`config.mk`:
```
export PLATFORM = asap7
export DESIGN_NAME = button_conditioner
export DESIGN_NICKNAME = d
export VERILOG_FILES = /design/src/rtl/button_conditioner.sv
export SDC_FILE = /design/constraint.sdc
export NUM_CORES = 1
export LEC_CHECK = 0
export ABC_CLOCK_PERIOD_IN_PS = 850
export BUFFER_PORTS_ARGS = -buffer_cell BUFx2_ASAP7_75t_R
export CAP_MARGIN = 5
export CORE_ASPECT_RATIO = 1.75
export CORE_MARGIN = 2.5
export CORE_UTILIZATION = 50
export CORNER = TC
export CTS_CLUSTER_SIZE = 28
export DETAILED_ROUTE_END_ITERATION = 8
export HOLD_SLACK_MARGIN = 3.0
export PLACE_DENSITY = 0.77
export SLEW_MARGIN = 20
export SYNTH_ARGS = -nofsm -noshare
export SYNTH_HDL_FRONTEND = slang
export SYNTH_SLANG_ARGS = --single-unit
export TNS_END_PERCENT = 50
```
`constraint.sdc`:
```
# times in ps, capacitances in fF
create_clock -name clk -period 850 [get_ports clk]
set_clock_uncertainty 10 [all_clocks]
set_input_delay 127.5 -clock clk [delete_from_list [all_inputs] [get_ports clk]]
set_output_delay 127.5 -clock clk [all_outputs]
set_load 2 [all_outputs]
```
`src/rtl/button_conditioner.sv`:
```
// Push-button input conditioner: 2-FF synchroniser, per-bit debounce, press/release
// edge pulses and a one-shot long-press detector with a held flag.
module button_conditioner #(
    parameter int unsigned N_BTN       = 5,
    parameter int unsigned CLK_HZ      = 50_000_000,
    parameter int unsigned DEBOUNCE_MS = 20,
    parameter int unsigned LONG_MS     = 5000,
    parameter bit          ACTIVE_LOW  = 1'b1
) (
    input  logic             clk,
    input  logic             rst,
    input  logic [N_BTN-1:0] btn_raw,
    output logic [N_BTN-1:0] btn_level,
    output logic [N_BTN-1:0] btn_press,
    output logic [N_BTN-1:0] btn_release,
    output logic [N_BTN-1:0] btn_long,
    output logic [N_BTN-1:0] btn_held,
    output logic             any_press
);

    localparam int unsigned DB_CYC   = CLK_HZ / 1000 * DEBOUNCE_MS;
    localparam int unsigned LONG_CYC = CLK_HZ / 1000 * LONG_MS;
    localparam int unsigned DB_W     = $clog2(DB_CYC + 1);
    localparam int unsigned LONG_W   = $clog2(LONG_CYC + 1);

    localparam logic [N_BTN-1:0] POL = {N_BTN{ACTIVE_LOW}};

    typedef enum logic [1:0] {
        IDLE  = 2'd0,
        COUNT = 2'd1,
        HELD  = 2'd2
    } hold_state_t;

    logic [N_BTN-1:0] sync1;
    logic [N_BTN-1:0] sync2;
    logic [N_BTN-1:0] level_d;
    logic [N_BTN-1:0] rise;

    // Polarity is normalised ahead of the first flop so reset loads "released".
    always_ff @(posedge clk or posedge rst) begin
        if (rst) begin
            sync1 <= '0;
            sync2 <= '0;
        end else begin
            sync1 <= btn_raw ^ POL;
            sync2 <= sync1;
        end
    end

    assign rise = btn_level & ~level_d;

    // Edge pulses land one cycle after the debounced level changes.
    always_ff @(posedge clk or posedge rst) begin
        if (rst) begin
            level_d     <= '0;
            btn_press   <= '0;
            btn_release <= '0;
            any_press   <= 1'b0;
        end else begin
            level_d     <= btn_level;
            btn_press   <= rise;
            btn_release <= ~btn_level & level_d;
            any_press   <= |rise;
        end
    end

    for (genvar i = 0; i < int'(N_BTN); i++) begin : g_bit
        logic [DB_W-1:0]   db_cnt;
        logic              level_q;
        logic [LONG_W-1:0] hold_cnt;
        logic              long_q;
        logic              held_q;
        hold_state_t       state;

        assign btn_level[i] = level_q;
        assign btn_long[i]  = long_q;
        assign btn_held[i]  = held_q;

        // Level toggles only after DB_CYC consecutive disagreeing samples.
        always_ff @(posedge clk or posedge rst) begin
            if (rst) begin
                db_cnt  <= '0;
                level_q <= 1'b0;
            end else if (sync2[i] != level_q) begin
                if (db_cnt == DB_W'(DB_CYC - 1)) begin
                    level_q <= ~level_q;
                    db_cnt  <= '0;
                end else begin
                    db_cnt <= db_cnt + 1'b1;
                end
            end else begin
                db_cnt <= '0;
            end
        end

        // Long-press detector; hold_cnt freezes in HELD so it fires once per press.
        always_ff @(posedge clk or posedge rst) begin
            if (rst) begin
                state    <= IDLE;
                hold_cnt <= '0;
                long_q   <= 1'b0;
                held_q   <= 1'b0;
            end else begin
                long_q <= 1'b0;
                case (state)
                    IDLE: begin
                        hold_cnt <= '0;
                        held_q   <= 1'b0;
                        if (rise[i]) begin
                            state <= COUNT;
                        end
                    end
                    COUNT: begin
                        if (!level_q) begin
                            state    <= IDLE;
                            hold_cnt <= '0;
                        end else if (hold_cnt == LONG_W'(LONG_CYC - 1)) begin
                            state  <= HELD;
                            long_q <= 1'b1;
                            held_q <= 1'b1;
                        end else begin
                            hold_cnt <= hold_cnt + 1'b1;
                        end
                    end
                    HELD: begin
                        if (!level_q) begin
                            state    <= IDLE;
                            hold_cnt <= '0;
                            held_q   <= 1'b0;
                        end
                    end
                    default: begin
                        state    <= IDLE;
                        hold_cnt <= '0;
                        held_q   <= 1'b0;
                    end
                endcase
            end
        end
    end

endmodule

```
==> results.toml <==
[job]
drv_cap = 0

[clocking]
clk_latency_ps = 87
htreeDepth = 1
cts_root_buffer = "BUFx8"
cts_inserted_buffers = 16
cts_tree = "done"
hold_buffers = 0
clock_path_buffers = 3
cts_sinks = 291
cts_setup_buffers = 0
clk_pin_slew_ps = 19
cts.repair.resized = 0

[floorplanning]
rows = 100
fp.coreArea_um2 = 420
die_area_um2 = 668
start_util = 0.510
die_x_um = 20.6
ioPinCount = 33
die_h_um = 32.4

[logic_synthesis]
synth_fa_ha_area_frac = 0
async_flop_share = 1.00
synth-main-ff-cell = "DFFASRHQNx1"
synth_comb_area_leader = "simple AND/OR/NAND/NOR gates"
synth_xor_area_frac = 0.0390
synthSimpleGateAreaFrac = 0.294
synth-compound-area-share = 0.104
syn_area_um2 = 214
ys_types = 35
syn_inst = 1407
yosysSeqAreaShare = 0.515
synth_seq_cells = 291
yosysWarningCount = 1
syn_avg_cell_area_um2 = 0.152

[grt]
overflow = 0
grt_pass1_vias = 12600
grt_max_degree = 120
grt_pass1_wl_mm = 5.93
track_usage = 0.0625

[pwr]
comb_power_share = 0.048
clkPwrFrac = 0.528
power_density_nw_per_um2 = 2270
max-vdd-ir-drop_mv = 2.29
internal_power_mw = 0.379
leakage_nw = 159
p_switching_mw = 0.160
seqPwrFrac = 0.425
sw_frac_of_total = 0.297

[setup_path]
cp.required_ps = 903
crit_type = "reg2reg"
end_kind = "flop"
startpoint_type = "flop"
arrival_ps = 484
path_max_fanout = 30

[placed_design]
dp_hpwl_mm = 2.57
place_inst = 1874
io_buffer_count = 32
globalplace.congestion = 0.552

[sta]
maxSlewViolCount = 0
finalSetupViolCount = 0
fin_crit_ps = 431
worst_slew_pin_slew_ps = 218
post-route-period-util = 0.507
tns_ps = 0
finalHoldViolations = 0
relSlewSlack = 0.317
rsz0062_at_grt = "no"
timing.fmax_mhz = 2320

[cells_and_area]
final_cells = 1901
antenna_cells = 0
syn_to_final_growth_pct = 10.9
drive_gt1_frac = 0.175
nets = 1699
fillers = 2081

[detailed_routing]
vias = 13600
drt_iter0_drc = 363
drt-pass1-iter-count = 3
drt_wl_total_mm = 3.56
via_per_inst = 7.16
final_antenna_net_count = 0
wl_per_cell_um = 1.87
drc = 0

[run_status]
status = "complete, no violations"

[worst_hold_path]
worstHoldPathType = "reg2reg"
sequential cells by signal, indices dropped and copies added (netlist names):
register and flops:
sync1 5, g_bit.held_q 5, g_bit.level_q 5, level_d 5, btn_press 5, btn_release 5
g_bit.long_q 5, sync2 5, g_bit.db_cnt 100, g_bit.state 10, any_press 1, g_bit.hold_cnt 140
cells by family after synthesis:
logic type | after synthesis
AO/OA/AOI/OAI | 189
XOR/XNOR | 52
buffers and inverters | 189
flip-flops | 291
other | 1
AND/OR/NAND/NOR | 685
layout by cell type (no fill, tap or decap), types with 8 or more instances in the layout:
cell	netlist	routed
BUFx2	53	36
INVx1	130	129
AO21x1	29	29
AOI21x1	23	23
DFFASRHQNx1	291	291
NAND2x1	109	109
AND4x1	34	34
OR2x2	63	63
AND3x1	152	152
AO31x2	8	8
OR3x1	113	113
AND5x1	8	8
XOR2x2	36	36
OR4x1	67	67
NOR2x1	40	40
BUFx16f	0	14
OA21x2	18	18
AND2x2	63	63
XNOR2x2	15	15
TIEHIx1	1	291
OAI21x1	74	74
OA211x2	26	26
OR5x1	28	28
synthesized netlist by cell type (15+ instances only):
cell type | n | area share
OAI21x1 | 74 | 0.040
AND2x2 | 63 | 0.026
OR4x1 | 67 | 0.032
INVx1 | 130 | 0.027
OR5x1 | 28 | 0.015
NAND2x1 | 109 | 0.045
AND3x1 | 152 | 0.062
BUFx2 | 53 | 0.018
AND4x1 | 34 | 0.016
AO21x1 | 29 | 0.012
OA21x2 | 18 | 0.0086
NOR2x1 | 40 | 0.016
XOR2x2 | 36 | 0.027
OR3x1 | 113 | 0.046
OA211x2 | 26 | 0.014
OR2x2 | 63 | 0.026
AOI21x1 | 23 | 0.013
XNOR2x2 | 15 | 0.011
DFFASRHQNx1 | 291 | 0.52
critical path: stages (launching register included):
cell         delay, ps
DFFASRHQNx1         77
OR5x1               57
OR5x1               48
OR5x1               51
OA21x2              34
INVx2               60
OR3x1               37
AND3x2              29
worst paths after layout:
kind / from / to / slack, ps / cells after the start
min reg2reg: sync1[4] / sync2[4] / 31 / 1
min in group asynchronous: rst / g_bit[4].hold_cnt[9] / 52 / 2
min: sync1[4] / sync2[4] / 31 / 1
max in group asynchronous: rst / g_bit[3].db_cnt[1] / 573 / 3
max: g_bit[0].hold_cnt[22] / g_bit[0].hold_cnt[25] / 419 / 7
max reg2reg: g_bit[0].hold_cnt[22] / g_bit[0].hold_cnt[25] / 419 / 7
routing by layer:
layer | wire length, µm | up-vias | GRT usage
M4 | 229 | 46 | 0.00807
M7 | 0 | - | 0
M3 | 2070 | 571 | 0.152
M5 | 53 | 0 | 0.0102
M2 | 1210 | 7860 | 0.128
M6 | 0 | 0 | 0
M1 | - | 5137 | -
power by group through the flow:
stage	clock network, mW	logic, mW	registers (mW)
2_1_floorplan	0	0.0226	0.235
3_3_place_gp	0	0.0253	0.235
3_5_place_dp	0	0.0254	0.235
4_1_cts	0.288	0.0254	0.229
5_1_grt	0.299	0.0279	0.229
6_report	0.284	0.0257	0.229
stage by stage:
stage / setup slack (ps) / cell area [µm²] / hold WS (ps) / util / total power [mW]
6_report: 419 / 237 / 31.4 / 0.565 / 0.539
5_1_grt: 412 / 237 / 32.4 / 0.565 / 0.555
4_1_cts: 423 / 237 / 33.2 / 0.565 / 0.543
3_5_place_dp: 426 / 231 / 37.4 / 0.550 / 0.261
3_3_place_gp: 433 / 231 / 37.0 / 0.550 / 0.260
2_1_floorplan: 318 / 227 / 36.6 / - / 0.257
layout make-up:
class,instances,area [µm²],share of cell area
well taps,200,5.83,0.0246
flip-flops and latches,291,110,0.465
multi-input cells,926,93.6,0.394
clock buffers,25,6.04,0.0254
inverters,132,5.92,0.0249
tie cells,291,12.7,0.0536
clock inverters,2,0.408,0.00172
repair buffers,34,2.57,0.0108
Power figures use the tool's default switching activity.
